===== config.mk =====
export PLATFORM = asap7
export DESIGN_NAME = sram_mem_ctrl
export DESIGN_NICKNAME = d
export VERILOG_FILES = /design/src/rtl/sram_mem_ctrl.sv
export SDC_FILE = /design/constraint.sdc
export NUM_CORES = 1
export LEC_CHECK = 0
export BUFFER_PORTS_ARGS = -buffer_cell BUFx2_ASAP7_75t_R
export CORE_MARGIN = 1.2
export CORE_UTILIZATION = 30
export CORNER = TC
export DETAILED_ROUTE_END_ITERATION = 7
export PLACE_DENSITY = 0.56
export SETUP_SLACK_MARGIN = 5.0
export SYNTH_ARGS = -nofsm -noshare
export SYNTH_HDL_FRONTEND = slang
export SYNTH_SLANG_ARGS = --single-unit
export TNS_END_PERCENT = 30

===== constraint.sdc =====
# times in ps, capacitances in fF
create_clock -name clk -period 290 [get_ports clk]
set_clock_uncertainty 15 [all_clocks]
set_input_delay 72.5 -clock clk [delete_from_list [all_inputs] [get_ports clk]]
set_output_delay 72.5 -clock clk [all_outputs]
set_load 0.5 [all_outputs]

===== src/rtl/sram_mem_ctrl.sv =====
// Mem-stage controller for a 16-bit asynchronous SRAM. Each 32-bit load/store runs as two
// half-word phases (LO then HI), each WAIT_CYCLES+1 cycles long. ready=0 freezes the pipeline.
// Optional: define MEM_ADDR_CHECK_EN to reject out-of-range or misaligned accesses with err.
module sram_mem_ctrl #(
  parameter int unsigned WAIT_CYCLES = 1,
  parameter int unsigned SRAM_ADDR_W = 18,
  parameter int unsigned MEM_BASE    = 1024
) (
  input  logic                   clk,
  input  logic                   rst,
  input  logic                   rd_en,
  input  logic                   wr_en,
  input  logic [31:0]            address,
  input  logic [31:0]            write_data,
  output logic [31:0]            read_data,
  output logic                   ready,
  output logic                   err,
  output logic [SRAM_ADDR_W-1:0] sram_addr,
  output logic                   sram_we_n,
  output logic                   sram_oe_n,
  output logic [15:0]            sram_dq_out,
  output logic                   sram_dq_oe,
  input  logic [15:0]            sram_dq_in
);

  // Word address width: one bit less than the half-word address.
  localparam int unsigned WaW = SRAM_ADDR_W - 1;

  typedef enum logic [1:0] {StIdle, StLo, StHi, StDone} state_e;

  state_e                 state_q, state_d;
  logic [2:0]             cnt_q, cnt_d;
  logic [WaW-1:0]         wa_q, wa_d;
  logic [31:0]            wdata_q, wdata_d;
  logic                   wr_q, wr_d;
  logic [15:0]            lo_q, lo_d;
  logic [31:0]            read_data_q, read_data_d;
  logic [SRAM_ADDR_W-1:0] sram_addr_q, sram_addr_d;
  logic                   we_n_q, we_n_d, oe_n_q, oe_n_d, dq_oe_q, dq_oe_d;
  logic [15:0]            dq_out_q, dq_out_d;

  logic        req, bad, phase_end, in_phase_d;
  logic [31:0] offset;
  logic [29:0] wa_full;
  logic        unused_bits;

  assign req       = rd_en | wr_en;
  assign offset    = address - MEM_BASE;
  assign wa_full   = offset[31:2];
  assign phase_end = (cnt_q == 3'(WAIT_CYCLES));

`ifdef MEM_ADDR_CHECK_EN
  logic err_q, err_d;
  assign bad = (address < MEM_BASE) || (address[1:0] != 2'b00) || ((wa_full >> WaW) != '0);
  assign err = err_q;
  assign err_d = (state_q == StIdle) && req && bad;
  assign unused_bits = ^offset[1:0];

  // Error pulse: set on the IDLE->DONE edge of a rejected request, cleared one cycle later.
  always_ff @(posedge clk or negedge rst) begin
    if (!rst) err_q <= 1'b0;
    else      err_q <= err_d;
  end
`else
  assign bad = 1'b0;
  assign err = 1'b0;
  assign unused_bits = ^{offset[1:0], wa_full[29:WaW]};
`endif

  // Next-state, request latching and read-data capture.
  always_comb begin
    state_d     = state_q;
    cnt_d       = cnt_q + 3'd1;
    wa_d        = wa_q;
    wdata_d     = wdata_q;
    wr_d        = wr_q;
    lo_d        = lo_q;
    read_data_d = read_data_q;
    unique case (state_q)
      StIdle: begin
        cnt_d = '0;
        if (req) begin
          wa_d    = wa_full[WaW-1:0];
          wdata_d = write_data;
          wr_d    = wr_en;  // rd_en & wr_en resolves to a write
          state_d = bad ? StDone : StLo;
          if (bad && !wr_en) read_data_d = '0;
        end
      end
      StLo: begin
        if (phase_end) begin
          state_d = StHi;
          cnt_d   = '0;
          lo_d    = sram_dq_in;
        end
      end
      StHi: begin
        if (phase_end) begin
          state_d = StDone;
          cnt_d   = '0;
          if (!wr_q) read_data_d = {sram_dq_in, lo_q};
        end
      end
      StDone: begin
        state_d = StIdle;
        cnt_d   = '0;
      end
      default: begin
        state_d = StIdle;
        cnt_d   = '0;
      end
    endcase
  end

  // SRAM pin values for the state being entered, so they switch on the phase-entry edge.
  always_comb begin
    in_phase_d  = (state_d == StLo) || (state_d == StHi);
    sram_addr_d = sram_addr_q;
    dq_out_d    = dq_out_q;
    we_n_d      = 1'b1;
    oe_n_d      = 1'b1;
    dq_oe_d     = 1'b0;
    if (in_phase_d) begin
      sram_addr_d = {wa_d, state_d == StHi};
      we_n_d      = ~wr_d;
      oe_n_d      = wr_d;
      dq_oe_d     = wr_d;
      if (wr_d) dq_out_d = (state_d == StHi) ? wdata_d[31:16] : wdata_d[15:0];
    end
  end

  // Freeze while a phase runs or a request is about to be accepted.
  always_comb begin
    ready = !((state_q == StLo) || (state_q == StHi) || ((state_q == StIdle) && req));
  end

  // State and registered outputs; reset abandons any access in flight.
  always_ff @(posedge clk or negedge rst) begin
    if (!rst) begin
      state_q     <= StIdle;
      cnt_q       <= '0;
      wa_q        <= '0;
      wdata_q     <= '0;
      wr_q        <= 1'b0;
      lo_q        <= '0;
      read_data_q <= '0;
      sram_addr_q <= '0;
      we_n_q      <= 1'b1;
      oe_n_q      <= 1'b1;
      dq_oe_q     <= 1'b0;
      dq_out_q    <= '0;
    end else begin
      state_q     <= state_d;
      cnt_q       <= cnt_d;
      wa_q        <= wa_d;
      wdata_q     <= wdata_d;
      wr_q        <= wr_d;
      lo_q        <= lo_d;
      read_data_q <= read_data_d;
      sram_addr_q <= sram_addr_d;
      we_n_q      <= we_n_d;
      oe_n_q      <= oe_n_d;
      dq_oe_q     <= dq_oe_d;
      dq_out_q    <= dq_out_d;
    end
  end

  assign read_data   = read_data_q;
  assign sram_addr   = sram_addr_q;
  assign sram_we_n   = we_n_q;
  assign sram_oe_n   = oe_n_q;
  assign sram_dq_oe  = dq_oe_q;
  assign sram_dq_out = dq_out_q;

endmodule


; Word level (Yosys, flattened, before mapping)
; Cells that the tools add are included.
[op_classes]
add_sub_neg = 2
n_mul = 0
div = 0
magnitude_cmp = 0
eq_ne = 6
shifts = 0
mux = 16
n_bitwise = 3
n_reduce_logical = 11
[ops]
columns = op, count
row1 = $mux W32, 2
row2 = $mux W17, 2
row3 = $sub A19 B11 Y19 const B, 1
row4 = $mux W16, 1
row5 = $pmux W2 S4, 1
row6 = $eq A2 B2 Y1 const B, 3
row7 = $mux W2, 3
row8 = $pmux W3 S2, 1
row9 = $mux W1, 5
row10 = $eq A2 B1 Y1 const B, 2
row11 = $reduce_and A2 Y1, 2
row12 = $reduce_or A2 Y1, 2
row13 = $add A3 B1 Y3 const B, 1
row14 = $eq A3 B1 Y1 const B, 1
row15 = $logic_or A1 B1 Y1, 3
row16 = $mux W3, 1
row17 = $reduce_and A3 Y1, 1
row18 = $logic_not A2 Y1, 1
row19 = $not A1 Y1, 2
row20 = $logic_and A1 B1 Y1, 1
row21 = $logic_not A1 Y1, 1
row22 = $or A1 B1 Y1, 1
[totals]
ff_bits = 140
latch_bits = 0
mem_bits_rw = 0
mem_bits_ro = 0
in_bits = 84
output_inout_bits = 71
word_cells = 50
n_memories = 0

; Longest topological paths before layout
; Gate-level depths: netlist of run 1.
[depth]
word_depth = 6
ltp_mapped = 10
mapped_depth_nobuf = 7

; Least setup slack after synthesis of run 1
; No wires, ideal clock.
[synth_path]
kind = register to register
start = register state_q[1]
end = register dq_out_q[12], in the netlist sram_dq_out[12]
setup_ps = 28.5
arrival_ps = 289.9
required_time_ps = 246.5
slack_ps = -43.4
path_stages_with_launch = 9
path_buffers = 1
synth_period_minus_slack_ps = 333.4
cell_sequence = DFFASRHQNx1 OA211x2 OR2x2 AND2x4 NAND2x2 INVx4 BUFx12f OA21x2 AOI22x1
[synth_via]
elab_chain_len = 5
word_cells_on_any_way = 15
classes_between = eq/ne (5) / mux (7) / reduce/logical (3)
[synth_rtl]
columns = element, line
row1 = start: declaration, 31  ; state_e state_q, state_d;
row2 = start signal: assignment, 140  ; state_q <= StIdle;
row3 = start signal: assignment, 153  ; state_q <= state_d;
row4 = "$eq A2 B2 Y1, or another cell as far along", 79  ; unique case (state_q)
row5 = $pmux W2 S4, 79
row6 = $eq A2 B1 Y1 or $eq A2 B2 Y1 (tied branches), "117, 128"
row7 = $logic_or A1 B1 Y1, 117  ; in_phase_d = (state_d == StLo) || (state_d == StHi);
row8 = $reduce_and A2 Y1 (no source line), --
row9 = end signal: assignment, 164  ; dq_out_q <= dq_out_d;
row10 = end: declaration, 40  ; logic [15:0] dq_out_q, dq_out_d;
; Parallel ways exist; a longest one is shown, timed or not.
; A chain may end at the register's enable or synchronous reset.

; Final worst setup path of run 1
[layout_path]
start = register state_q[1]
end = output port ready
[layout_via]
elab_chain_len = 4
word_cells_on_any_way = 7
classes_between = eq/ne (2) / reduce/logical (5)
[layout_rtl]
columns = element, line
row1 = "$eq A2 B1 Y1, or another cell as far along", 134  ; ready = !((state_q == StLo) || (state_q == StHi) || ((state_q == StIdle) && req));
row2 = $logic_or A1 B1 Y1 or $logic_and A1 B1 Y1 (tied branches), 134
row3 = $logic_or A1 B1 Y1 (*), 134
row4 = $logic_not A1 Y1 (*), 134
row5 = end: declaration, 16  ; output logic ready,
; Mark *: on every way between the ends. The rest lies on a longest branch, timed or not.

==> flow_summary.ini, run 1 <==
[cts]
root_buffer = BUFx4
clk_latency_ps = 86
cts_sinks = 140
cts_buffers = 17
cts_max_level = 4
clock_path_buffers = 2
cts_tree = done
clk_pin_slew_ps = 17

[sta]
rsz0062_at_grt = true
tightest_slew_ps = 99.8
worst_slew_margin_rel_pct = 68.8
whs_ps = 5.97
setup_viol = 79
setup_ws_ps = -76.7
hold_violations = 0
period_share_pct = 126
fmax_mhz = 2730
final.setup.tns_ps = -1564
finalMaxSlewViolations = 0
fin_crit_ps = 367

[power]
powerDensity_nw_per_um2 = 26100
p_clk_share_pct = 16.4
p_comb_share_pct = 48.2
power_frac_seq_pct = 35.4
power.leakage_uw = 0.0913
swShare_pct = 33.5
intPower_uw = 2180
finalPower_uw = 3280
ir_drop_mv = 6.91
p_switching_uw = 1100

[critical_path]
worstSetupPathType = flip-flop to primary output
crit_chain = BUFx3 -> XOR2x2 -> OR2x6 -> BUFx6f -> INVx2 -> BUFx3
path_max_fanout = 5
arrival_ps = 279
regToRegSetupSlack_ps = -43
slowest_stage = DFFASRHQNx1
crit_path_start_kind = flip-flop
crit_required_ps = 203
end_kind = primary output
cp_slowest_stage_delay_ps = 74
worstRegToRegCells = 10
r2r-start = state_q[1]$_DFF_PN0_
cp_common_cell = BUFx3
r2r_end = sram_dq_out[9]$_DFFE_PN0P_

[placed_design]
detailed_place_hpwl_mm = 1.36
port_buffers = 138
dp_cells = 1001
gp_congestion = 0.522

[yosys]
netlist_area_um2 = 91.1
synthAdderAreaFrac_pct = 0
yosys_warnings = 1
synth_seq_area_share_pct = 58.3
synthSimpleGateAreaFrac_pct = 15.1
synthXorXnorAreaFrac_pct = 0.704
synthTopCellsByArea = DFFASRHQNx1, OA21x2, NAND2x1, INVx1, AO21x1
yosys.area.top_type_share_pct = 58.3
synth_compound_area_share_pct = 18.3
synth_cells = 585
synth_comb_area_leader = compound AO/OA/AOI/OAI gates
synth-main-ff-cell = DFFASRHQNx1
yosys.cell_types.count = 31
postSynthAreaPerCell_um2 = 0.156
synthArstFlopShare_pct = 100
synth_seq_cells = 140
yosysTopAreaCell = DFFASRHQNx1

[layout]
multiInputGateArea_um2 = 31.7
final_common_cell = BUFx2
drive_gt1_share_pct = 45.4
regArea_um2 = 53.1
area_delta_synth_final_pct = 37.8
antenna_cells = 0
stdcell_count = 1104
layout.nets = 1050
final_cell_mix = BUFx2, DFFASRHQNx1, TIEHIx1
fin_util_pct = 42.6
fillCellCount = 1508

[global_routing]
grt_max_degree = 42
gr-max-usage-layer = M2
m4_usage_pct = 2.44
grt_usage_pct = 6.32
m2_usage_pct = 15.0
grt-ovfl-total = 0
grt_first_pass_wirelength_mm = 3.14
grt_util_m3_pct = 11.7
grt_pass1_vias = 6043

[detailed_routing]
drt_wl_total_mm = 2.02
drc = 0
via_per_inst = 5.83
vias = 6441
routedWlPerCell_um = 1.83
ant_nets = 0
drtIter0Drc = 100
first_pass_iters = 3

[die]
rows = 63
ios = 155
die-area_um2 = 393
die_y_um = 19.8
fp.dieW_um = 19.8
start_util_pct = 30.9
coreArea_um2 = 295

[hold_path]
hold_class = primary input to flip-flop
worstHoldEndpoint = wa_q[14]$_DFF_PN0_
hold_depth = 3
hp-start = address[16]

[outcome]
violations = setup timing
outcome = finished with violations

[run]
max_cap_viol_count = 0
==> what timing repair did <==
action / in CTS / in global routing
setup buffers: 6 / 3
cloned: 2 / 4
gates resized for setup: 14 / 30
pin swaps: 7 / 8
hold buffers: 56 / 1
hold endpoints to repair: 80 / 1
setup endpoints to repair: 64 / 111
==> worst max-delay path, delay by kind of cell (launching register included) <==
kind,cells,cell delay (ps)
XOR/XNOR,1,28
buffers and inverters,4,65
flip-flops,1,74
AND/OR/NAND/NOR,1,27
==> sequential cells by signal, summed over array words and instances, names as in the netlist <==
register     flops
sram_addr       18
wdata_q         32
wr_q             1
lo_q            16
wa_q            17
sram_dq_oe       1
sram_oe_n        1
sram_dq_out     16
cnt_q            3
state_q          2
read_data       32
sram_we_n        1
==> kinds of logic (layout without fill, tap and decap cells) <==
| logic type | count (synthesis) | count (layout) |
|---|---|---|
| DFF | 140 | 140 |
| buffers and inverters | 126 | 380 |
| other | 2 | 141 |
| xor gates and xnor gates | 4 | 4 |
| and+or+nand+nor | 154 | 154 |
| AOI/OAI and AO/OA | 159 | 159 |
==> metal layers <==
layer	routed length (um)	vias up
M2	858	3620
M6	0	0
M5	82	0
M3	924	282
M4	158	75
M1	-	2464
M7	0	-
==> worst max-delay path by stage <==
stage	slack, ps	startpoint	endpoint
after global routing	-89	state_q[1]$_DFF_PN0_	ready
final	-77	state_q[1]$_DFF_PN0_	ready
after floorplan	-39	state_q[1]$_DFF_PN0_	sram_dq_out[12]$_DFFE_PN0P_
after global placement	-17	state_q[1]$_DFF_PN0_	sram_dq_out[9]$_DFFE_PN0P_
after detailed placement	-17	state_q[1]$_DFF_PN0_	sram_dq_out[12]$_DFFE_PN0P_
after CTS	-84	state_q[1]$_DFF_PN0_	ready
==> cell usage after synthesis, types with 2 or more instances <==
library cell,count
OR5x1,3
OAI21x1,4
DFFASRHQNx1,140
AND3x1,9
AOI22x1,17
AOI21x1,5
AND2x2,32
OR2x2,19
OA21x2,93
XNOR2x2,3
INVx1,92
NOR2x1,6
NAND2x1,76
BUFx2,28
OR3x1,5
BUFx6f,2
AO21x1,37
==> power by group through the flow <==
stage | clock network [uW] | registers, uW | logic (uW)
2_1_floorplan | 0 | 1160 | 1130
3_3_place_gp | 0 | 1170 | 1480
3_5_place_dp | 0 | 1180 | 1490
4_1_cts | 545 | 1160 | 1570
5_1_grt | 563 | 1180 | 1680
6_report | 536 | 1160 | 1580
==> metrics by stage <==
step                worst slack (ps)  instance area [um2]
finish                         -76.7                  125
global route                   -89.2                  125
CTS                            -83.7                  124
detailed placement             -16.9                  113
global placement               -17.2                  113
floorplan                      -39.1                 97.2
==> cell type report <==
type                    count  share of cell area (%)
flip-flops and latches    140                    42.3
multi-input cells         317                    25.3
repair inverters            1                  0.0697
repair buffers            254                    17.1
clock buffers              19                    3.01
inverters                  94                    3.36
well taps                 126                    2.93
tie cells                 141                    4.91
clock inverters            12                    1.01
Power figures use the tool's default switching activity.
==> inputs of run 2 (changes only) <==
--- a/config.mk
+++ b/config.mk
@@ -5,8 +5,7 @@
 export SDC_FILE = /design/constraint.sdc
 export NUM_CORES = 1
 export LEC_CHECK = 0
-export BUFFER_PORTS_ARGS = -buffer_cell BUFx2_ASAP7_75t_R
-export CORE_MARGIN = 1.2
+export BUFFER_PORTS_ARGS = -buffer_cell BUFx4_ASAP7_75t_R
 export CORE_UTILIZATION = 30
 export CORNER = TC
 export DETAILED_ROUTE_END_ITERATION = 7
==> run 2 against run 1 <==
Critical endpoint unchanged. Non-clock buffer count fell by 14. The flow still finishes with violations (setup timing). Total power rose by 8.3%. Worst setup slack improved by 18 ps. Sequential cell count did not move. Global-route usage rose by 0.13 points. Utilization rose by 0.60 points. Sequential share of layout area fell by 1.4 points.
==> flow_summary.ini, run 2 (synthesis gave the netlist of run 1 again) <==
[placed_design]
gp_congestion = 0.518
dp_cells = 1013
port_buffers = 138
detailed_place_hpwl_mm = 1.34

[cts]
clk_latency_ps = 85
root_buffer = BUFx4
cts_tree = done
clock_path_buffers = 2
clk_pin_slew_ps = 16
cts_max_level = 4
cts_buffers = 17
cts_sinks = 140

[detailed_routing]
routedWlPerCell_um = 1.81
drc = 0
vias = 6382
ant_nets = 0
first_pass_iters = 3
drtIter0Drc = 152
drt_wl_total_mm = 1.98
via_per_inst = 5.83

[layout]
layout.nets = 1037
antenna_cells = 0
drive_gt1_share_pct = 45.0
area_delta_synth_final_pct = 42.4
stdcell_count = 1094
final_cell_mix = DFFASRHQNx1, TIEHIx1, BUFx4

[critical_path]
regToRegSetupSlack_ps = -43
arrival_ps = 261
worstRegToRegCells = 10
worstSetupPathType = flip-flop to primary output
path_max_fanout = 5
end_kind = primary output
cp-startpoint = state_q[1]$_DFF_PN0_
r2r-start = state_q[0]$_DFF_PN0_
crit_path_start_kind = flip-flop
r2r_end = sram_dq_out[7]$_DFFE_PN0P_
crit_required_ps = 203

[hold_path]
worstHoldEndpoint = wdata_q[21]$_DFF_PN0_
hold_class = primary input to flip-flop
hold_depth = 2
hp-start = write_data[21]

[sta]
setup_viol = 58
tightest_slew_ps = 92.8
setup_ws_ps = -58.7
rsz0062_at_grt = true
finalMaxSlewViolations = 0
period_share_pct = 120
fmax_mhz = 2870
worst_slew_margin_rel_pct = 71.0
hold_violations = 0
fin_crit_ps = 349

[global_routing]
gr-max-usage-layer = M2
grt-ovfl-total = 0
grt_pass1_vias = 5872
grt_first_pass_wirelength_mm = 3.08
grt_usage_pct = 6.45
m4_usage_pct = 2.83
m2_usage_pct = 14.8
grt_util_m3_pct = 12.3
grt_max_degree = 59

[power]
powerDensity_nw_per_um2 = 27400
finalPower_uw = 3550
power.leakage_uw = 0.0989
ir_drop_mv = 5.95

[die]
start_util_pct = 30.3
die_y_um = 19.4
rows = 64
coreArea_um2 = 300
fp.dieW_um = 19.4
die-area_um2 = 377
ios = 155

[outcome]
violations = setup timing
outcome = finished with violations

[run]
max_cap_viol_count = 0
==> run 2: cell types whose count changed in the layout (fill, tap and decap cells not counted), sizes merged <==
cell | before | now
CKINVDC | 1 | 0
BUF | 273 | 261
INV | 106 | 107
==> run 2: worst max path at each step <==
stage          cells after the start                          end  slack (ps)
2_1_floorplan                      8  sram_dq_out[12]$_DFFE_PN0P_         -39
3_3_place_gp                       8   sram_dq_out[7]$_DFFE_PN0P_         -19
3_5_place_dp                       8   sram_dq_out[9]$_DFFE_PN0P_         -19
4_1_cts                            4                        ready         -64
5_1_grt                            4                        ready         -72
6_report                           4                        ready         -59
==> run 2: area by class of cell <==
class	instances	area (um2)
Inverter	94	4.21
Clock inverter	11	1.01
Clock buffer	21	4.05
Multi-Input combinational cell	317	31.8
Tap cell	128	3.73
Sequential cell	140	53.1
Fill cell	1569	171
Timing Repair inverter	2	0.190
Tie cell	141	6.17
Timing Repair Buffer	240	25.5
==> run 2: timing repair <==
| item | CTS | global route |
|---|---|---|
| cloned | 4 | 2 |
| resized for setup | 32 | 32 |
| pin swaps | 10 | 8 |
| setup buffers | 8 | 4 |
| hold endpoints to repair | 25 | 29 |
| hold buffers | 3 | 29 |
| setup endpoints to repair | 55 | 107 |
==> run 2: per-stage QoR <==
step                      worst slack, ps  setup TNS, ps  hold WS, ps  utilization [%]  instance area [um2]
after floorplan                     -39.1           -734         30.8                -                 97.2
after global placement              -19.1           -398         39.8             39.4                  118
after detailed placement            -18.9           -406         39.6             39.4                  118
after CTS                           -63.8          -1227        0.335             41.9                  126
after global routing                -72.2          -1567      -0.0253             43.2                  130
final                               -58.7          -1064         5.63             43.2                  130
==> run 2: critical path, cell delays in order, from the launching register on <==
cell and delay (ps):
DFFASRHQNx1 75, OA211x2 51, OR2x6 29, INVx3 7, BUFx6f 14
==> run 2: power breakdown <==
| part | switching [uW] | internal (uW) |
|---|---|---|
| clock network | 248 | 307 |
| registers | 144 | 1020 |
| logic | 761 | 1070 |
| total | 1150 | 2400 |
==> run 2: metal layers <==
metal	wire, um	share of wire (%)	up-vias
M7	0	0	-
M6	0	0	0
M5	64	3.2	0
M4	153	7.7	77
M3	937	47	286
M2	828	42	3580
M1	-	-	2439
